The PDK used here is ASAP7 with modified .lib files: the timing, capacitance and power values were changed, while the .lef, .gds and wire RC files are unchanged. All results below are for the modified .lib, and differ from what the original PDK gives.

File: config.mk
export PLATFORM = asap7
export DESIGN_NAME = led_string_decoder
export DESIGN_NICKNAME = d
export VERILOG_FILES = /design/src/rtl/led_string_decoder.sv
export SDC_FILE = /design/constraint.sdc
export NUM_CORES = 1
export LEC_CHECK = 0
export ABC_AREA = 1
export BUFFER_PORTS_ARGS = -buffer_cell BUFx2_ASAP7_75t_R
export CAP_MARGIN = 5
export CORE_MARGIN = 0.75
export CORE_UTILIZATION = 40
export CORNER = TC
export DETAILED_ROUTE_END_ITERATION = 7
export GPL_ROUTABILITY_DRIVEN = 0
export GPL_TIMING_DRIVEN = 0
export PLACE_DENSITY_LB_ADDON = 0.3
export SYNTH_ARGS = -nofsm -noshare
export SYNTH_HDL_FRONTEND = slang
export SYNTH_SLANG_ARGS = --single-unit
export TC_NLDM_LIB_FILES = /design/modified/asap7sc7p5t_AO_RVT_TT_nldm_211120.lib /design/modified/asap7sc7p5t_INVBUF_RVT_TT_nldm_220122.lib /design/modified/asap7sc7p5t_OA_RVT_TT_nldm_211120.lib /design/modified/asap7sc7p5t_SIMPLE_RVT_TT_nldm_211120.lib /design/modified/asap7sc7p5t_SEQ_RVT_TT_nldm_220123.lib
File: constraint.sdc
# times in ps, capacitances in fF
create_clock -name clk -period 1150 [get_ports clk]
set_input_delay 115 -clock clk [delete_from_list [all_inputs] [get_ports clk]]
set_output_delay 115 -clock clk [all_outputs]
set_load 5 [all_outputs]
File: src/rtl/led_string_decoder.sv
// Receive-side decoder for the single-wire LED string protocol: measures high-pulse widths,
// rebuilds MSB-first pixel words and reports frame boundaries and sticky protocol errors.
module led_string_decoder #(
    parameter int BITS_PER_LED    = 24,
    parameter int MIN_HIGH_CYCLES = 3,
    parameter int THRESH_CYCLES   = 12,
    parameter int MAX_HIGH_CYCLES = 40,
    parameter int RESET_CYCLES    = 1000,
    parameter int MAX_PIXELS      = 236,
    parameter int INDEX_WIDTH     = 9
) (
    input  logic                    clk,
    input  logic                    reset_n,
    input  logic                    sdi,
    input  logic                    err_clear,
    output logic [BITS_PER_LED-1:0] pixel_data,
    output logic                    pixel_valid,
    output logic [INDEX_WIDTH-1:0]  pixel_index,
    output logic                    frame_done,
    output logic [INDEX_WIDTH-1:0]  frame_pixels,
    output logic                    err_glitch,
    output logic                    err_stuck,
    output logic                    err_partial,
    output logic                    err_overflow
);

    localparam int BCW = $clog2(BITS_PER_LED + 1);
    localparam logic [15:0] RESET16  = 16'(RESET_CYCLES);
    localparam logic [15:0] MAXH16   = 16'(MAX_HIGH_CYCLES);
    localparam logic [15:0] MINH16   = 16'(MIN_HIGH_CYCLES);
    localparam logic [15:0] THRESH16 = 16'(THRESH_CYCLES);

    typedef enum logic [1:0] {S_RESYNC, S_LOW, S_HIGH} state_t;

    state_t                  state_q, state_d;
    logic                    sdi_meta_q, sdi_s_q, sdi_dly_q;
    logic [15:0]             low_cnt_q, low_cnt_d;
    logic [15:0]             high_cnt_q, high_cnt_d;
    logic [BCW-1:0]          bit_cnt_q, bit_cnt_d;
    logic [INDEX_WIDTH-1:0]  pix_cnt_q, pix_cnt_d;
    logic [BITS_PER_LED-1:0] shift_q, shift_d;
    logic [BITS_PER_LED-1:0] pixel_data_q, pixel_data_d;
    logic                    pixel_valid_q, pixel_valid_d;
    logic [INDEX_WIDTH-1:0]  pixel_index_q, pixel_index_d;
    logic                    frame_done_q, frame_done_d;
    logic [INDEX_WIDTH-1:0]  frame_pixels_q, frame_pixels_d;
    logic                    err_glitch_q, err_glitch_d;
    logic                    err_stuck_q, err_stuck_d;
    logic                    err_partial_q, err_partial_d;
    logic                    err_overflow_q, err_overflow_d;
    logic                    set_glitch, set_stuck, set_partial, set_overflow;
    logic                    bit_val;
    logic                    rise, fall;
    logic [15:0]             low_inc, high_inc;

    assign rise     = sdi_s_q & ~sdi_dly_q;
    assign fall     = ~sdi_s_q & sdi_dly_q;
    assign low_inc  = (low_cnt_q < RESET16) ? low_cnt_q + 16'd1 : low_cnt_q;
    assign high_inc = (high_cnt_q < MAXH16) ? high_cnt_q + 16'd1 : high_cnt_q;

    always_comb begin
        state_d        = state_q;
        low_cnt_d      = low_cnt_q;
        high_cnt_d     = high_cnt_q;
        bit_cnt_d      = bit_cnt_q;
        pix_cnt_d      = pix_cnt_q;
        shift_d        = shift_q;
        pixel_data_d   = pixel_data_q;
        pixel_valid_d  = 1'b0;
        pixel_index_d  = pixel_index_q;
        frame_done_d   = 1'b0;
        frame_pixels_d = frame_pixels_q;
        set_glitch     = 1'b0;
        set_stuck      = 1'b0;
        set_partial    = 1'b0;
        set_overflow   = 1'b0;
        bit_val        = 1'b0;

        case (state_q)
            S_RESYNC: begin
                if (sdi_s_q) begin
                    low_cnt_d = 16'd0;
                end else begin
                    low_cnt_d = low_inc;
                    // Leaving with the counter saturated suppresses a frame end for this gap.
                    if (low_inc == RESET16) state_d = S_LOW;
                end
            end
            S_LOW: begin
                if (rise) begin
                    state_d    = S_HIGH;
                    high_cnt_d = 16'd1;
                end else begin
                    low_cnt_d = low_inc;
                    if (low_cnt_q == RESET16 - 16'd1 &&
                        (bit_cnt_q != '0 || pix_cnt_q != '0)) begin
                        frame_done_d   = 1'b1;
                        frame_pixels_d = pix_cnt_q;
                        set_partial    = (bit_cnt_q != '0);
                        bit_cnt_d      = '0;
                        pix_cnt_d      = '0;
                    end
                end
            end
            S_HIGH: begin
                if (fall) begin
                    state_d   = S_LOW;
                    low_cnt_d = 16'd1;
                    if (high_cnt_q < MINH16) begin
                        set_glitch = 1'b1;
                    end else begin
                        bit_val = (high_cnt_q >= THRESH16);
                        shift_d = {shift_q[BITS_PER_LED-2:0], bit_val};
                        if (bit_cnt_q == BCW'(BITS_PER_LED - 1)) begin
                            pixel_data_d  = shift_d;
                            pixel_valid_d = 1'b1;
                            pixel_index_d = pix_cnt_q;
                            bit_cnt_d     = '0;
                            if (pix_cnt_q == INDEX_WIDTH'(MAX_PIXELS)) begin
                                set_overflow = 1'b1;
                            end else begin
                                pix_cnt_d = pix_cnt_q + INDEX_WIDTH'(1);
                            end
                        end else begin
                            bit_cnt_d = bit_cnt_q + BCW'(1);
                        end
                    end
                end else if (sdi_s_q) begin
                    high_cnt_d = high_inc;
                    if (high_inc >= MAXH16) begin
                        set_stuck = 1'b1;
                        state_d   = S_RESYNC;
                        low_cnt_d = 16'd0;
                        bit_cnt_d = '0;
                        pix_cnt_d = '0;
                    end
                end
            end
            default: state_d = S_RESYNC;
        endcase

        // A new error in the same cycle as err_clear keeps its flag set.
        err_glitch_d   = (err_glitch_q   & ~err_clear) | set_glitch;
        err_stuck_d    = (err_stuck_q    & ~err_clear) | set_stuck;
        err_partial_d  = (err_partial_q  & ~err_clear) | set_partial;
        err_overflow_d = (err_overflow_q & ~err_clear) | set_overflow;
    end

    always_ff @(posedge clk or negedge reset_n) begin
        if (!reset_n) begin
            sdi_meta_q     <= 1'b0;
            sdi_s_q        <= 1'b0;
            sdi_dly_q      <= 1'b0;
            state_q        <= S_RESYNC;
            low_cnt_q      <= 16'd0;
            high_cnt_q     <= 16'd0;
            bit_cnt_q      <= '0;
            pix_cnt_q      <= '0;
            shift_q        <= '0;
            pixel_data_q   <= '0;
            pixel_valid_q  <= 1'b0;
            pixel_index_q  <= '0;
            frame_done_q   <= 1'b0;
            frame_pixels_q <= '0;
            err_glitch_q   <= 1'b0;
            err_stuck_q    <= 1'b0;
            err_partial_q  <= 1'b0;
            err_overflow_q <= 1'b0;
        end else begin
            sdi_meta_q     <= sdi;
            sdi_s_q        <= sdi_meta_q;
            sdi_dly_q      <= sdi_s_q;
            state_q        <= state_d;
            low_cnt_q      <= low_cnt_d;
            high_cnt_q     <= high_cnt_d;
            bit_cnt_q      <= bit_cnt_d;
            pix_cnt_q      <= pix_cnt_d;
            shift_q        <= shift_d;
            pixel_data_q   <= pixel_data_d;
            pixel_valid_q  <= pixel_valid_d;
            pixel_index_q  <= pixel_index_d;
            frame_done_q   <= frame_done_d;
            frame_pixels_q <= frame_pixels_d;
            err_glitch_q   <= err_glitch_d;
            err_stuck_q    <= err_stuck_d;
            err_partial_q  <= err_partial_d;
            err_overflow_q <= err_overflow_d;
        end
    end

    assign pixel_data   = pixel_data_q;
    assign pixel_valid  = pixel_valid_q;
    assign pixel_index  = pixel_index_q;
    assign frame_done   = frame_done_q;
    assign frame_pixels = frame_pixels_q;
    assign err_glitch   = err_glitch_q;
    assign err_stuck    = err_stuck_q;
    assign err_partial  = err_partial_q;
    assign err_overflow = err_overflow_q;

endmodule

File: asap7_excerpts/config.mk
# From asap7/config.mk (excerpt)
# A value set with ?= is a default, which the design's own settings replace.
export DONT_USE_CELLS          = *x1p*_ASAP7* *xp*_ASAP7*
export DONT_USE_CELLS          += SDF* ICG*
export IO_PLACER_H             ?= M4
export IO_PLACER_V             ?= M5
export MIN_ROUTING_LAYER       ?= M2
export MIN_CLK_ROUTING_LAYER   ?= M4
export MAX_ROUTING_LAYER       ?= M7
File: asap7_excerpts/tech.lef
# From asap7/lef/asap7_tech_1x_201209.lef (excerpt)
LAYER M2
  TYPE ROUTING ;
  DIRECTION HORIZONTAL ;
  WIDTH 0.018 ;
  PITCH 0.045 0.036 ;
END M2
LAYER M3
  TYPE ROUTING ;
  DIRECTION VERTICAL ;
  PITCH 0.036 ;
  WIDTH 0.018 ;
END M3
LAYER M4
  TYPE ROUTING ;
  DIRECTION HORIZONTAL ;
  PITCH 0.048 ;
  WIDTH 0.024 ;
END M4
LAYER M5
  TYPE ROUTING ;
  DIRECTION VERTICAL ;
  PITCH 0.048 ;
  WIDTH 0.024 ;
END M5
LAYER M6
  TYPE ROUTING ;
  DIRECTION HORIZONTAL ;
  PITCH 0.064 ;
  WIDTH 0.032 ;
END M6
LAYER M7
  TYPE ROUTING ;
  DIRECTION VERTICAL ;
  PITCH 0.064 ;
  WIDTH 0.032 ;
  TYPE ROUTING ;
  DIRECTION VERTICAL ;
END M7
# From asap7/lef/asap7sc7p5t_28_R_1x_220121a.lef (excerpt)
SITE asap7sc7p5t
  CLASS CORE ;
  SIZE 0.054 BY 0.270 ;
END asap7sc7p5t
File: asap7_excerpts/setRC.tcl
# From asap7/setRC.tcl (excerpt)
# Resistance in kohm and capacitance in fF, per um of wire. Final timing uses extracted values instead.
set_layer_rc -layer M2 -resistance 4.62311E-02 -capacitance 1.84542E-01
set_layer_rc -layer M3 -resistance 3.63251E-02 -capacitance 1.53955E-01
set_layer_rc -layer M4 -resistance 2.03083E-02 -capacitance 1.89434E-01
set_layer_rc -layer M5 -resistance 1.93005E-02 -capacitance 1.71593E-01
set_layer_rc -layer M6 -resistance 1.18619E-02 -capacitance 1.76146E-01
set_layer_rc -layer M7 -resistance 1.25311E-02 -capacitance 1.47030E-01
set_wire_rc -signal -resistance 3.23151E-02 -capacitance 1.73323E-01
set_wire_rc -clock -resistance 5.13971E-02 -capacitance 1.44549E-01
File: asap7_excerpts/modified/cells.lib
/* modified .lib: these are not the original PDK's values */
/* An excerpt, not the whole library; the values are the modified ones that the flow read. Cells:
   for some kinds of gate, the type with the most total area after synthesis (run 1). It also covers
   part of the worst setup path after synthesis (run 1). Some of that path's arcs have their delay
   table, with only the index points near the path's slews and loads. The other tables are samples,
   cut to their first index points. Units and nominal conditions, the same in each file, are given
   once. Everything else is left out. */
/* /design/modified/asap7sc7p5t_AO_RVT_TT_nldm_211120.lib (modified) */
library (asap7sc7p5t_AO_RVT_TT_nldm_211120) {
  delay_model : table_lookup;
  capacitive_load_unit (1,ff);
  leakage_power_unit : "1pW";
  time_unit : "1ps";
  voltage_unit : "1V";
  nom_voltage : 0.7;
  lu_table_template (delay_template_7x7_x1) {
    variable_1 : input_net_transition;
    variable_2 : total_output_net_capacitance;
  }
  power_lut_template (power_template_7x7_x1) {
    variable_1 : input_transition_time;
    variable_2 : total_output_net_capacitance;
  }
  cell (AO21x1_ASAP7_75t_R) {
    area : 0.08748;
    leakage_power () {
      value : 122.546;
    }
    pin (Y) {
      direction : output;
      function : "(A1 * A2) + (B)";
      internal_power () {
        related_pin : "B";
        when : "(!A1 * !A2)";
        rise_power (power_template_7x7_x1) {
          index_1 ("5, 10, 20");
          index_2 ("0.72, 1.44");
          values ( \
            "0.0727718, 0.0756907", \
            "0.0697766, 0.0725306", \
            "0.0668419, 0.069163" \
          );
        }
      }
    }
    pin (A1) {
      direction : input;
      capacitance : 0.611627;
    }
    pin (A2) {
      direction : input;
      capacitance : 0.627022;
    }
    pin (B) {
      direction : input;
      capacitance : 0.627811;
    }
  }
  cell (AOI21x1_ASAP7_75t_R) {
    area : 0.11664;
    pin (Y) {
      direction : output;
      function : "(!A1 * !B) + (!A2 * !B)";
      timing () {
        related_pin : "A2";
        timing_sense : negative_unate;
        timing_type : combinational;
        cell_rise (delay_template_7x7_x1) {
          index_1 ("5, 10, 20, 40, 80");
          index_2 ("0.72, 1.44, 2.88, 5.76, 11.52");
          values ( \
            "12.2015, 15.5682, 22.2341, 35.5167, 62.0182", \
            "13.8334, 17.2416, 23.9151, 37.2221, 63.7329", \
            "16.7984, 20.4319, 27.1525, 40.4537, 66.9608", \
            "21.0349, 25.4138, 33.1282, 46.7918, 73.3179", \
            "27.0394, 32.5064, 42.1812, 58.2664, 86.165" \
          );
        }
      }
    }
    pin (A1) {
      direction : input;
      capacitance : 1.22377;
    }
    pin (A2) {
      direction : input;
      capacitance : 1.05962;
    }
    pin (B) {
      direction : input;
      capacitance : 1.24781;
    }
  }
}
/* /design/modified/asap7sc7p5t_INVBUF_RVT_TT_nldm_220122.lib (modified) */
library (asap7sc7p5t_INVBUF_RVT_TT_nldm_211120) {
  lu_table_template (delay_template_7x7_x1) {
    variable_1 : input_net_transition;
    variable_2 : total_output_net_capacitance;
  }
  cell (BUFx2_ASAP7_75t_R) {
    area : 0.0729;
    leakage_power () {
      value : 125.512;
    }
    pin (Y) {
      direction : output;
      function : "A";
    }
    pin (A) {
      direction : input;
      capacitance : 0.528936;
    }
  }
  cell (BUFx6f_ASAP7_75t_R) {
    area : 0.1458;
    pin (Y) {
      direction : output;
      function : "A";
      timing () {
        related_pin : "A";
        timing_sense : positive_unate;
        timing_type : combinational;
        cell_rise (delay_template_7x7_x1) {
          index_1 ("40, 80, 160");
          index_2 ("11.52, 23.04");
          values ( \
            "28.3304, 35.5117", \
            "34.6196, 41.8101", \
            "43.0974, 50.3119" \
          );
        }
      }
    }
    pin (A) {
      direction : input;
      capacitance : 1.19084;
    }
  }
  cell (INVx1_ASAP7_75t_R) {
    area : 0.04374;
    leakage_power () {
      value : 55.7631;
    }
    pin (Y) {
      direction : output;
      function : "!A";
      timing () {
        related_pin : "A";
        timing_sense : negative_unate;
        timing_type : combinational;
        cell_rise (delay_template_7x7_x1) {
          index_1 ("5, 10");
          index_2 ("0.72, 1.44, 2.88");
          values ( \
            "8.21951, 11.7111, 18.5348", \
            "10.3522, 13.8229, 20.6024" \
          );
        }
      }
    }
    pin (A) {
      direction : input;
      capacitance : 0.675722;
    }
  }
}
/* /design/modified/asap7sc7p5t_OA_RVT_TT_nldm_211120.lib (modified) */
library (asap7sc7p5t_OA_RVT_TT_nldm_211120) {
  lu_table_template (delay_template_7x7_x1) {
    variable_1 : input_net_transition;
    variable_2 : total_output_net_capacitance;
  }
  cell (OAI21x1_ASAP7_75t_R) {
    area : 0.11664;
    leakage_power () {
      value : 145.688;
    }
    pin (Y) {
      direction : output;
      function : "(!A1 * !A2) + (!B)";
      timing () {
        related_pin : "A2";
        timing_sense : negative_unate;
        timing_type : combinational;
        cell_fall (delay_template_7x7_x1) {
          index_1 ("10, 20, 40, 80");
          index_2 ("2.88, 5.76");
          values ( \
            "23.1136, 35.4175", \
            "26.7786, 39.0815", \
            "32.9633, 46.3509", \
            "42.1257, 58.0158" \
          );
        }
      }
    }
    pin (A1) {
      direction : input;
      capacitance : 1.19027;
    }
    pin (A2) {
      direction : input;
      capacitance : 1.01917;
    }
    pin (B) {
      direction : input;
      capacitance : 1.33824;
    }
  }
}
/* /design/modified/asap7sc7p5t_SIMPLE_RVT_TT_nldm_211120.lib (modified) */
library (asap7sc7p5t_SIMPLE_RVT_TT_nldm_211120) {
  lu_table_template (delay_template_7x7_x1) {
    variable_1 : input_net_transition;
    variable_2 : total_output_net_capacitance;
  }
  power_lut_template (power_template_7x7_x1) {
    variable_1 : input_transition_time;
    variable_2 : total_output_net_capacitance;
  }
  cell (AND3x1_ASAP7_75t_R) {
    area : 0.08748;
    leakage_power () {
      value : 73.5548;
    }
    pin (Y) {
      direction : output;
      function : "(A * B * C)";
      timing () {
        related_pin : "A";
        timing_sense : positive_unate;
        timing_type : combinational;
        cell_rise (delay_template_7x7_x1) {
          index_1 ("5, 10, 20");
          index_2 ("0.72, 1.44, 2.88");
          values ( \
            "34.169, 40.0695, 50.1606", \
            "36.1904, 42.1648, 52.1399", \
            "40.6616, 46.4641, 56.5375" \
          );
        }
      }
    }
    pin (A) {
      direction : input;
      capacitance : 0.807964;
    }
    pin (B) {
      direction : input;
      capacitance : 0.757631;
    }
    pin (C) {
      direction : input;
      capacitance : 0.756637;
    }
  }
  cell (NAND2x1_ASAP7_75t_R) {
    area : 0.08748;
    leakage_power () {
      value : 77.5502;
    }
    pin (Y) {
      direction : output;
      function : "(!A) + (!B)";
      timing () {
        related_pin : "B";
        timing_sense : negative_unate;
        timing_type : combinational;
        cell_fall (delay_template_7x7_x1) {
          index_1 ("20, 40");
          index_2 ("0.72, 1.44");
          values ( \
            "12.4633, 15.9927", \
            "15.7425, 20.617" \
          );
        }
      }
    }
    pin (A) {
      direction : input;
      capacitance : 1.03969;
    }
    pin (B) {
      direction : input;
      capacitance : 1.03985;
    }
  }
  cell (NOR2x1_ASAP7_75t_R) {
    area : 0.08748;
    leakage_power () {
      value : 86.9866;
    }
    pin (Y) {
      direction : output;
      function : "(!A * !B)";
      internal_power () {
        related_pin : "B";
        rise_power (power_template_7x7_x1) {
          index_1 ("5, 10, 20");
          index_2 ("0.72, 1.44, 2.88");
          values ( \
            "0.2258, 0.230225, 0.233405", \
            "0.218641, 0.225451, 0.22734", \
            "0.213726, 0.217355, 0.221386" \
          );
        }
      }
    }
    pin (A) {
      direction : input;
      capacitance : 1.15156;
    }
    pin (B) {
      direction : input;
      capacitance : 1.16976;
    }
  }
  cell (NOR2x2_ASAP7_75t_R) {
    area : 0.1458;
    pin (Y) {
      direction : output;
      function : "(!A * !B)";
      timing () {
        related_pin : "B";
        timing_sense : negative_unate;
        timing_type : combinational;
        cell_fall (delay_template_7x7_x1) {
          index_1 ("40, 80, 160");
          index_2 ("1.44, 2.88");
          values ( \
            "21.4312, 27.4407", \
            "28.2951, 36.3406", \
            "37.7979, 48.722" \
          );
        }
      }
    }
    pin (A) {
      direction : input;
      capacitance : 2.22041;
    }
    pin (B) {
      direction : input;
      capacitance : 2.35845;
    }
  }
  cell (OR3x1_ASAP7_75t_R) {
    area : 0.08748;
    leakage_power () {
      value : 117.556;
    }
    pin (Y) {
      direction : output;
      function : "(A) + (B) + (C)";
      timing () {
        related_pin : "A";
        timing_sense : positive_unate;
        timing_type : combinational;
        cell_rise (delay_template_7x7_x1) {
          index_1 ("5, 10, 20");
          index_2 ("0.72, 1.44");
          values ( \
            "16.897, 20.7835", \
            "19.0251, 22.9043", \
            "22.6764, 26.565" \
          );
        }
      }
    }
    pin (A) {
      direction : input;
      capacitance : 0.579679;
    }
    pin (B) {
      direction : input;
      capacitance : 0.542001;
    }
    pin (C) {
      direction : input;
      capacitance : 0.542281;
    }
  }
  cell (TIEHIx1_ASAP7_75t_R) {
    area : 0.04374;
    leakage_power () {
      value : 1.17496;
    }
    pin (H) {
      direction : output;
      function : "1";
    }
  }
  cell (XOR2x2_ASAP7_75t_R) {
    area : 0.16038;
    leakage_power () {
      value : 208.187;
    }
    pin (Y) {
      direction : output;
      function : "(A * !B) + (!A * B)";
      timing () {
        related_pin : "A";
        timing_sense : positive_unate;
        timing_type : combinational;
        when : "!B";
        cell_rise (delay_template_7x7_x1) {
          index_1 ("5, 10");
          index_2 ("1.44, 2.88, 5.76");
          values ( \
            "21.2775, 24.8861, 31.0706", \
            "22.3918, 25.9979, 32.1823" \
          );
        }
      }
    }
    pin (A) {
      direction : input;
      capacitance : 1.23392;
    }
    pin (B) {
      direction : input;
      capacitance : 1.30252;
    }
  }
}
/* /design/modified/asap7sc7p5t_SEQ_RVT_TT_nldm_220123.lib (modified) */
library (asap7sc7p5t_SEQ_RVT_TT_nldm_220123) {
  lu_table_template (delay_template_7x7) {
    variable_1 : input_net_transition;
    variable_2 : total_output_net_capacitance;
  }
  power_lut_template (passive_power_template_7x1) {
    variable_1 : input_transition_time;
  }
  cell (DFFASRHQNx1_ASAP7_75t_R) {
    area : 0.37908;
    leakage_power () {
      value : 253.928;
    }
    pin (QN) {
      direction : output;
      function : "IQN";
      timing () {
        related_pin : "CLK";
        timing_sense : non_unate;
        timing_type : rising_edge;
        cell_fall (delay_template_7x7) {
          index_1 ("5, 10, 20");
          index_2 ("2.88, 5.76");
          values ( \
            "99.4798, 119.355", \
            "102.039, 121.914", \
            "107.013, 126.892" \
          );
        }
      }
    }
    pin (CLK) {
      direction : input;
      capacitance : 0.583253;
      internal_power () {
        when : "(!D * !RESETN * !SETN * !QN)";
        rise_power (passive_power_template_7x1) {
          index_1 ("5, 10");
          values ( \
            "0.242983, 0.240338" \
          );
        }
      }
    }
    pin (D) {
      direction : input;
      capacitance : 0.707716;
    }
    pin (RESETN) {
      direction : input;
      capacitance : 0.932135;
    }
    pin (SETN) {
      direction : input;
      capacitance : 1.36011;
    }
    ff (IQN,IQNN) {
      clear : "!SETN";
      clocked_on : "CLK";
      next_state : "!D";
      preset : "!RESETN";
    }
  }
}
# results with the modified .lib
## Use of the excerpt's cells after synthesis (run 1)

Instances and area:

| cell | number | area (sq um) |
|---|---|---|
| DFFASRHQNx1 | 122 | 46.248 |
| NOR2x1 | 91 | 7.961 |
| AO21x1 | 81 | 7.086 |
| INVx1 | 127 | 5.555 |
| NAND2x1 | 61 | 5.336 |
| AOI21x1 | 29 | 3.383 |
| AND3x1 | 33 | 2.887 |
| XOR2x2 | 13 | 2.085 |
| OAI21x1 | 17 | 1.983 |
| BUFx2 | 27 | 1.968 |
| OR3x1 | 13 | 1.137 |
| NOR2x2 | 5 | 0.729 |
| BUFx6f | 2 | 0.292 |
| TIEHIx1 | 1 | 0.044 |
| types not in the excerpt (23) | 80 | 9.783 |
| total | 702 | 96.476 |

## Cell delays on the worst setup path before layout (run 1)

Ideal clock, no wire load.

- Kind: register to register
- Clock arrival at the launching flip-flop: 0.0 ps

Arc by arc:

| cell | timing arc | edges | input transition (ps) | load capacitance (fF) | arc delay (ps) | arrival at the output (ps) |
|---|---|---|---|---|---|---|
| DFFASRHQNx1 | CLK to QN | rise to fall | 0.0 | 3.09 | 98.4 | 98.4 |
| NAND2x2 | A to Y | fall to rise | 58.5 | 3.10 | 36.9 | 135.2 |
| NOR2x2 | A to Y | rise to fall | 38.8 | 2.94 | 30.2 | 165.4 |
| NAND2x2 | A to Y | fall to rise | 30.8 | 5.46 | 34.1 | 199.5 |
| NOR2x2 | B to Y | rise to fall | 41.8 | 2.70 | 27.1 | 226.6 |
| NAND2x1 | B to Y | fall to rise | 27.8 | 1.50 | 23.5 | 250.2 |
| NAND2x1 | B to Y | rise to fall | 26.1 | 1.06 | 15.3 | 265.5 |
| AOI21x1 | A2 to Y | fall to rise | 17.6 | 1.02 | 17.6 | 283.0 |
| OAI21x1 | A2 to Y | rise to fall | 25.0 | 3.86 | 32.6 | 315.7 |
| AOI21x1 | A2 to Y | fall to rise | 47.1 | 7.65 | 57.6 | 373.3 |
| BUFx6f | A to Y | rise to rise | 88.9 | 16.42 | 38.6 | 411.9 |
| NAND3x2 | A to Y | rise to fall | 27.1 | 2.14 | 16.2 | 428.1 |
| NAND2x2 | B to Y | fall to rise | 22.9 | 0.71 | 15.0 | 443.1 |

- Data arrival time: 443.1 ps
- Required time: 1,114.4 ps
- Slack: 671.4 ps

# results with the modified .lib
==> out/results.txt, run 1 <==
CP Launch Point = high_cnt_q[10]
TritonCTS sink count = 122
Worst reg-to-reg setup slack = 635 ps
Final Setup Violations = 0
Number of global-route vias before repair = 5,761
H-tree levels = 4
All-Layer GR Usage = 7.22%
Slowest-stage cell, CP = DFFASRHQNx1
Crit-path cells = NAND2x2 -> NOR2x2 -> NAND2x2 -> NOR2x2 -> NAND2x1 -> NAND2x1 -> AOI21x1 -> OAI21x1 -> AOI21x1 -> BUFx6f -> NAND2x2 -> OAI21x1
Crit Path Class = flip-flop to flip-flop
Hold slack = 32.2 ps
Root Driver = BUFx4
Max VDD drop = 0.000879 V
DR vias/cell = 6.02
Drc violations = 0
Share of cells above drive strength 1 = 20.3%
Critical Path RT = 1192 ps
Reg2reg path depth = 12
Fillers = 1,247
Global route overflow = 0
CP peak stage delay = 107 ps
Leak Pwr = 88.4 nW
Crit path capture = low_cnt_q[3]
Worst r2r dst = low_cnt_q[3]
Buffers & Inverters on Critical Path = 1
Ant. Diodes = 0
Worst r2r src = high_cnt_q[10]
IO Port Bufs = 51
CTS-repair resized insts = 0
Core area = 239 um^2
Storage cell area = 46.2 um^2
Final Net Count = 899
Worst setup EP type = flip-flop
Outcome = complete, no violations
Layout Skew = 6.27 ps
Die Area = 290 um^2
WP data arrival = 557 ps
Via count = 6,154
Final setup TNS = 0 ps
CTS buffer count = 17
Sequential-to-total area share from yosys stat = 47.9%
Largest net degree at the start of global routing = 53
Initial core utilization = 40.4%
Synth Warn # = 1
CP Launch Type = flip-flop
Clk slew on worst S/H paths = 16 ps
Cells after Synth = 702
HP Class = input port to asynchronous set/reset pin
HPWL after detailed placement = 1180 um
CP delay by family, top = simple AND/OR/NAND/NOR gates
Die X = 17.0 um
Finished Layout Cells = 1,022
Yosys reg bits = 122
Area grow syn2layout = 20.4%
Dpl cells = 990
Syn Area/Cell = 0.137 um^2
Post-layout min period = 515 ps
Initial DRC Count = 141
Clock Tree Buf Depth = 2
Slew Viols, Final = 0
WP depth = 12
Endpoints failing hold = 0
Period utilization = 44.8%
Crit-path most repeated cell = NAND2x2
Setup WS post-layout = 635 ps
CP Max Fanout = 10
Rel. slew slack = 58.0%
Post-Syn Area = 96.5 um^2
Postcts setup bufs = 0
Worst slew pin tran = 134 ps
DRT Pass-1 Iters = 4
Clock Latency Late Sink = 76 ps
Peak Freq = 1940 MHz
RSZ-0062 raised after global routing = no
DIE HEIGHT = 17.0 um
IO Count = 52
Fin util = 48.7%
Multi-input logic area = 41.4 um^2
DRT antenna net count = 0
Place WS = 636 ps
Routed wire length per instance = 1.58 um
Detailed Route WL = 1620 um
Maxcap violations = 0
Synth cell types = 37
Power Density = 1780 nW/um^2
Global-route wire length before repair = 2710 um
FP Rows = 57
CTS tree = done
Hold_buf cts = 0
-- cell families (layout without fill, tap and decap cells) --
kind of cell              count (synthesis)  after routing  share of synthesized area [%]
buffers and inverters                   168            253                           9.14
DFF                                     122            122                           47.9
and+or+nand+nor                         251            251                           25.3
xor gates and xnor gates                 15             15                           2.49
other                                     1            122                         0.0453
AOI/OAI and AO/OA                       145            145                           15.0
-- per-layer routing --
metal | vias to the layer above | routed length (um) | global-route usage (%)
M1 | 2446 | - | -
M2 | 3436 | 677 | 17.3
M3 | 239 | 797 | 14.5
M4 | 33 | 114 | 1.94
M5 | 0 | 26 | 1.72
M6 | 0 | 0 | 0
M7 | - | 0 | 0
-- placed cells by master (no fill, tap or decap), types with 4 or more instances in the layout --
master        instances
DFFASRHQNx1         122
NOR3x1                5
AO21x1               81
NAND2x2              10
CKINVDCx5p33          4
INVx6                 6
OR2x2                 4
OA21x2                9
NOR2x1               91
NAND3x1              11
NAND2x1              61
AOI21x1              29
XOR2x2               13
AND3x1               33
NOR2x2                5
BUFx3                 6
BUFx10               16
OAI21x1              17
AND2x2                9
INVx1               127
OR3x1                13
TIEHIx1             122
BUFx2                77
-- worst reg2reg max path, stage delays in order, from the launching register on --
cell and delay (ps):
DFFASRHQNx1 107, NAND2x2 39, NOR2x2 32, NAND2x2 36, NOR2x2 30, NAND2x1 26
NAND2x1 17, AOI21x1 19, OAI21x1 37, AOI21x1 68, BUFx6f 42, NAND2x2 19
OAI21x1 14
-- cell type report --
cell class | instances | share of cell area [%]
Sequential cell | 122 | 39.8
Multi-Input combinational cell | 411 | 35.6
Inverter | 131 | 4.99
Tie cell | 122 | 4.59
Timing Repair Buffer | 53 | 3.98
Clock buffer | 19 | 3.40
Tap cell | 114 | 2.86
Buffer | 37 | 2.60
Clock inverter | 13 | 2.16
-- synthesized netlist by cell type, drive strengths merged --
library cell    n  area share [%]
OR2             4            0.36
DFFASRHQN     122              48
AOI21          29             3.5
NOR3            5            0.83
NOR2           96             9.0
AO32            3            0.36
XNOR2           2            0.33
OR5             2            0.24
NAND2          71             7.0
AND3           35             3.3
TIEHI           1           0.045
AOI211          1            0.18
OA21            9            0.95
AO21           82             7.5
OAI21          17             2.1
AND4            1            0.11
OA211           2            0.24
BUF            37             3.1
INV           131             6.0
AND2            9            0.82
XOR2           13             2.2
AO22            1            0.14
OR4             3            0.32
NAND3          12             2.1
OAI22           1            0.15
OR3            13             1.2
-- per-stage QoR --
step	area (um^2)	total power [mW]
6_report	116	0.207
5_1_grt	116	0.214
4_1_cts	116	0.209
3_5_place_dp	110	0.0765
3_3_place_gp	109	0.0757
2_1_floorplan	102	0.0723
-- power by group --
| group | switching [mW] | leakage [nW] | internal (mW) |
|---|---|---|---|
| Clock | 0.0719 | 7.51 | 0.0605 |
| Sequential | 0.000117 | 15.2 | 0.0628 |
| Combinational | 0.00948 | 65.7 | 0.00243 |
| Total | 0.0815 | 88.4 | 0.126 |
-- worst min path at each step --
stage / slack, ps / depth (start not counted) / endpoint
6_report: 32 / 1 / frame_pixels[3]
5_1_grt: 28 / 1 / sdi_meta_q
4_1_cts: 32 / 1 / sdi_meta_q
3_5_place_dp: 71 / 1 / sdi_s_q
3_3_place_gp: 71 / 1 / sdi_s_q
2_1_floorplan: 70 / 1 / sdi_s_q
-- registers in the layout, indices dropped and copies added (netlist names) --
| signal | cells |
|---|---|
| pixel_data | 24 |
| shift_q | 23 |
| high_cnt_q | 16 |
| low_cnt_q | 16 |
| frame_pixels | 9 |
| pix_cnt_q | 9 |
| pixel_index | 9 |
| bit_cnt_q | 5 |
| state_q | 2 |
| err_glitch | 1 |
| err_overflow | 1 |
| err_partial | 1 |
| err_stuck | 1 |
| frame_done | 1 |
| pixel_valid | 1 |
| sdi_dly_q | 1 |
| sdi_meta_q | 1 |
| sdi_s_q | 1 |
Power figures use the tool's default switching activity.
==> inputs of run 2 (changes only) <==
==> constraint.sdc (replaced) <==
# times in ps, capacitances in fF
create_clock -name clk -period 541 [get_ports clk]
set_input_delay 54.1 -clock clk [delete_from_list [all_inputs] [get_ports clk]]
set_output_delay 54.1 -clock clk [all_outputs]
set_load 5 [all_outputs]
# results with the modified .lib
==> out/results.txt, run 2 (synthesized netlist as in run 1, its figures left out) <==
Dpl cells = 990 (unchanged)
Max VDD drop = 0.00185 V (+110%)
Worst setup EP type = flip-flop
Endpoints failing hold = 0 (unchanged)
Slew Viols, Final = 0 (unchanged)
Leak Pwr = 88.8 nW (+0.50%)
Global-route wire length before repair = 2720 um (+0.59%)
Core area = 239 um^2 (unchanged)
Via count = 6,202 (+0.78%)
Final Net Count = 906 (+0.78%)
Number of global-route vias before repair = 5,790 (+0.50%)
Final Power = 0.441 mW (+110%)
Most frequent cells in the layout = 127 x INVx1, 122 x DFFASRHQNx1, 122 x TIEHIx1
WL M3 = 803 um (+0.75%)
Worst slew pin tran = 142 ps (+7.49 ps)
Rel. slew slack = 55.7% (-2.3 points)
Routed wire length per instance = 1.58 um (-0.31%)
Maxcap violations = 0 (unchanged)
CTS-repair resized insts = 0 (unchanged)
Final Setup Violations = 0 (unchanged)
All-Layer GR Usage = 7.26% (+0.037 points)
Crit Path Class = flip-flop to flip-flop
Clk slew on worst S/H paths = 15 ps (-2 ps)
Die Area = 290 um^2 (unchanged)
H-tree levels = 4 (unchanged)
IO Count = 52 (unchanged)
Cell area after layout = 117 um^2 (+0.44%)
RSZ-0062 raised after global routing = no
DRT Pass-1 Iters = 4 (unchanged)
DIE HEIGHT = 17.0 um (unchanged)
Slowest-stage cell, CP = DFFASRHQNx1
CP peak stage delay = 107 ps (about the same)
TritonCTS sink count = 122 (unchanged)
Most common cell after layout, fill and taps aside = INVx1
Power Density = 3780 nW/um^2 (+110%)
Largest net degree at the start of global routing = 53 (unchanged)
Global route overflow = 0 (unchanged)
DP Area = 110 um^2 (unchanged)
Worst r2r src = high_cnt_q[10]
Clock Tree Buf Depth = 2 (unchanged)
Final setup TNS = 0 ps (unchanged)
Drc violations = 0 (unchanged)
HP Class = input port to flip-flop
Clock Latency Late Sink = 76 ps (about the same)
Period utilization = 95.4% (+51 points)
Die X = 17.0 um (unchanged)
Area grow syn2layout = 20.9%
Detailed Route WL = 1620 um (+0.37%)
M2 Routed Length = 676 um (-0.15%)
Layout Skew = 6.27 ps (-0.00262 ps)
CTS tree = done
CP Launch Point = high_cnt_q[10]
Crit-path cells = NAND2x2 -> NOR2x2 -> NAND2x2 -> NOR2x2 -> NAND2x1 -> NAND2x1 -> AOI21x1 -> OAI21x1 -> AOI21x1 -> BUFx6f -> NAND2x2 -> OAI21x1
Outcome = complete, no violations
Root Driver = BUFx4
Ant. Diodes = 0 (unchanged)
CP Launch Type = flip-flop
CTS buffer count = 17 (unchanged)
Peak Freq = 1940 MHz (about the same)
Critical Path RT = 583 ps (-609 ps)
Place WS = 27.4 ps (-609 ps)
Initial core utilization = 40.4% (unchanged)
Largest register FFs = 24 (unchanged)
FP Rows = 57 (unchanged)
M4 wire len = 116 um (+1.8%)
Finished Layout Cells = 1,029 (+0.68%)
HPWL after detailed placement = 1180 um (unchanged)
Post-layout min period = 516 ps (+0.506 ps)
Crit-path most repeated cell = NAND2x2
Setup WS post-layout = 25.1 ps (-610 ps)
CP Max Fanout = 10 (unchanged)
HP Start = err_clear
DRT antenna net count = 0 (unchanged)
Share of cells above drive strength 1 = 20.9% (+0.61 points)
IO Port Bufs = 51 (unchanged)
DR vias/cell = 6.03 (about the same)
Initial DRC Count = 128 (-9.2%)
WP data arrival = 558 ps (about the same)
[run 2: changes by cell type in the layout (fill, tap and decap cells not counted), sizes merged]
cell | before | now
BUF | 109 | 116
[run 2: per-layer routing]
layer | track usage [%] | vias to the layer above | part of all wire (%)
M1 | - | 2460 | -
M2 | 17.4 | 3463 | 42
M3 | 14.7 | 245 | 50
M4 | 1.90 | 34 | 7.2
M5 | 1.72 | 0 | 1.5
M6 | 0 | 0 | 0
M7 | 0 | - | 0
[run 2: path summary, 6_finish.rpt]
check	slack, ps	end	cells past startpoint
min	3	err_stuck	3
min reg2reg	70	sdi_s_q	1
max reg2reg	25	low_cnt_q[3]	12
max in group asynchronous	458	low_cnt_q[11]	4
min in group asynchronous	11	pixel_index[3]	4
max	25	low_cnt_q[3]	12
[run 2: area by class of cell]
type                            instances  area, um^2
Inverter                              131        5.80
Sequential cell                       122        46.2
Buffer                                 37        3.02
Tie cell                              122        5.34
Fill cell                            1252         122
Timing Repair Buffer                   60        5.13
Multi-Input combinational cell        411        41.4
Tap cell                              114        3.32
Clock buffer                           19        3.95
Clock inverter                         13        2.51
[run 2: worst max-delay path, delay by kind of cell (launching register included)]
kind                   cells  cell delay [ps]
buffers and inverters      1               41
DFF                        1              107
AOI/OAI and AO/OA          4              137
and+or+nand+nor            7              192
[run 2: power by group]
group          switching [mW]  internal [mW]  total (mW)
Combinational          0.0204        0.00566      0.0261
Sequential           0.000248          0.134       0.134
Clock                   0.152          0.129       0.281
Total                   0.173          0.268       0.441
[run 2: timing repair]
action | CTS | global route
hold buffers | 6 | 1
setup buffers | 0 | 0
hold endpoints to repair | 30 | 1
[run 2: stage by stage]
stage / util (%) / hold WS, ps
after floorplan: - / 22.8
after global placement: 45.6 / 53.7
after detailed placement: 46.0 / 53.8
after CTS: 48.9 / 0.593
after global routing: 48.9 / 0.147
final: 48.9 / 3.03
==> inputs of run 3 (changes only) <==
--- a/config.mk
+++ b/config.mk
@@ -6,12 +6,13 @@
 export NUM_CORES = 1
 export LEC_CHECK = 0
 export ABC_AREA = 1
-export BUFFER_PORTS_ARGS = -buffer_cell BUFx2_ASAP7_75t_R
 export CAP_MARGIN = 5
 export CORE_MARGIN = 0.75
-export CORE_UTILIZATION = 40
+export CORE_UTILIZATION = 49
 export CORNER = TC
+export CTS_CLUSTER_SIZE = 40
 export DETAILED_ROUTE_END_ITERATION = 7
+export DONT_BUFFER_PORTS = 1
 export GPL_ROUTABILITY_DRIVEN = 0
 export GPL_TIMING_DRIVEN = 0
 export PLACE_DENSITY_LB_ADDON = 0.3
# results with the modified .lib
==> out/results.txt, run 3 (synthesized netlist as in run 1, its figures left out) <==
FP Rows = 51 (-11%)
Slew Viols, Final = 0 (unchanged)
Die Area = 241 um^2 (-17%)
CP Launch Type = flip-flop
Final Net Count = 858 (-5.3%)
Buffers & Inverters on Critical Path = 1 (unchanged)
Core area = 193 um^2 (-19%)
DIE HEIGHT = 15.5 um (-8.8%)
All-Layer GR Usage = 8.50% (+1.2 points)
Peak Freq = 1930 MHz (-0.63%)
Global-route wire length before repair = 2700 um (-0.81%)
Most frequent cells in the layout = 127 x INVx1, 122 x DFFASRHQNx1, 122 x TIEHIx1
Share of cells above drive strength 1 = 16.5% (-4.4 points)
Leak Pwr = 82.6 nW (-7.0%)
Largest register FFs = 24 (unchanged)
Global route overflow = 0 (unchanged)
Routed wire length per instance = 1.66 um (+5.1%)
Detailed Route WL = 1610 um (-1.0%)
Crit-path cells = NAND2x2 -> NOR2x2 -> NAND2x2 -> NOR2x2 -> NAND2x1 -> NAND2x1 -> AOI21x1 -> OAI21x1 -> AOI21x1 -> BUFx6f -> NAND2x2 -> OAI21x1
Period utilization = 96.0% (+0.61 points)
Initial core utilization = 50.1% (+9.6 points)
Rel. slew slack = 2.83% (-53 points)
Worst slew pin tran = 311 ps (+169 ps)
HPWL after detailed placement = 1120 um (-4.8%)
Postcts setup bufs = 0 (unchanged)
Power Density = 4040 nW/um^2 (+7.0%)
Max VDD drop = 0.00178 V (-3.7%)
H-tree levels = 4 (unchanged)
CP peak stage delay = 111 ps (+4 ps)
Clock Latency Late Sink = 77 ps (about the same)
Crit-path most repeated cell = NAND2x2
Clock Tree Buf Depth = 2 (unchanged)
Outcome = complete, no violations
Root Driver = BUFx4
Largest net degree at the start of global routing = 118 (+120%)
DR vias/cell = 6.23 (+3.4%)
Worst setup EP type = flip-flop
CTS tree = done
Post-layout min period = 519 ps (+3.27 ps)
Maxcap violations = 0 (unchanged)
Final Power = 0.458 mW (+3.9%)
Initial DRC Count = 110 (-14%)
Via count = 6,037 (-2.7%)
Critical Path RT = 584 ps (about the same)
Crit Path Class = flip-flop to flip-flop
DRT antenna net count = 0 (unchanged)
Final Setup Violations = 0 (unchanged)
Endpoints failing hold = 0 (unchanged)
CP delay by family, top = simple AND/OR/NAND/NOR gates
Slowest-stage cell, CP = DFFASRHQNx1
Layout Skew = 6.73 ps (+0.461 ps)
Clk slew on worst S/H paths = 16 ps (about the same)
IO Count = 52 (unchanged)
DRT Pass-1 Iters = 4 (unchanged)
Number of global-route vias before repair = 5,707 (-1.4%)
Drc violations = 0 (unchanged)
IO Port Bufs = 0 (-100%)
HP Class = input port to asynchronous set/reset pin
WP data arrival = 562 ps (+5 ps)
Final setup TNS = 0 ps (unchanged)
TritonCTS sink count = 122 (unchanged)
CP Max Fanout = 10 (unchanged)
RSZ-0062 raised after global routing = no
Area grow syn2layout = 17.5%
CTS buffer count = 17 (unchanged)
Most common cell after layout, fill and taps aside = INVx1
Die X = 15.5 um (-8.8%)
Ant. Diodes = 0 (unchanged)
run 3: cell count changes in the layout (fill, tap and decap cells not counted), moves of 2 or more:
cell          delta
BUFx2           -46
INVx5            +2
CKINVDCx8        +3
CKINVDCx6p67     +2
INVx6            -5
run 3: per-stage QoR:
step | cell area, um^2 | hold WS (ps) | setup WS, ps | std cells | util [%]
after floorplan | 102 | 22.8 | 62.4 | 823 | -
after detailed placement | 105 | 23.8 | 27.6 | 925 | 54.4
after global routing | 113 | 4.16 | 4.56 | 969 | 58.9
final | 113 | 8.72 | 21.8 | 969 | 58.9
after global placement | 105 | 24.2 | 29.2 | 925 | 54.4
after CTS | 113 | 0.228 | 25.5 | 966 | 58.7
run 3: worst reg2reg max path, stage by stage, from the launching register on:
cell,delay (ps)
DFFASRHQNx1,111
NAND2x2,37
NOR2x2,31
NAND2x2,36
NOR2x2,29
NAND2x1,26
NAND2x1,17
AOI21x1,19
OAI21x1,37
AOI21x1,70
BUFx6f,43
NAND2x2,17
OAI21x1,15
run 3: repair_timing:
action / CTS / global route
hold endpoints to repair: 126 / 5
setup endpoints to repair: 0 / 0
hold buffers: 9 / 3
run 3: power by group:
| part | total (mW) | internal (mW) | switching (mW) |
|---|---|---|---|
| Sequential | 0.134 | 0.133 | 0.000240 |
| Clock | 0.300 | 0.141 | 0.159 |
| Combinational | 0.0247 | 0.00442 | 0.0202 |
| Total | 0.458 | 0.279 | 0.180 |
run 3: layout make-up:
cell class	instances	area, um^2
Inverter	131	5.80
Fill cell	1007	79.2
Buffer	37	3.02
Sequential cell	122	46.2
Timing Repair Buffer	12	0.977
Clock inverter	13	3.40
Multi-Input combinational cell	411	41.4
Tap cell	102	2.97
Tie cell	122	5.34
Clock buffer	19	4.24
run 3: per-layer routing:
layer / part of all wire (%) / wire [um] / global-route usage (%) / up-vias
M7: 0 / 0 / 0 / -
M5: 1.6 / 26 / 1.94 / 0
M2: 41 / 655 / 19.9 / 3367
M6: 0 / 0 / 0 / 0
M1: - / - / - / 2364
M4: 7.5 / 121 / 2.95 / 35
M3: 50 / 801 / 17.0 / 271
run 3: worst paths after layout:
kind,from,endpoint,slack (ps),cells past startpoint
setup / recovery,high_cnt_q[11],low_cnt_q[3],22,12
hold / removal,reset_n,frame_pixels[7],9,4
setup reg to reg,high_cnt_q[11],low_cnt_q[3],22,12
hold reg to reg,sdi_meta_q,sdi_s_q,70,1
max in group asynchronous,reset_n,high_cnt_q[3],423,4
min in group clk,sdi,sdi_meta_q,15,4
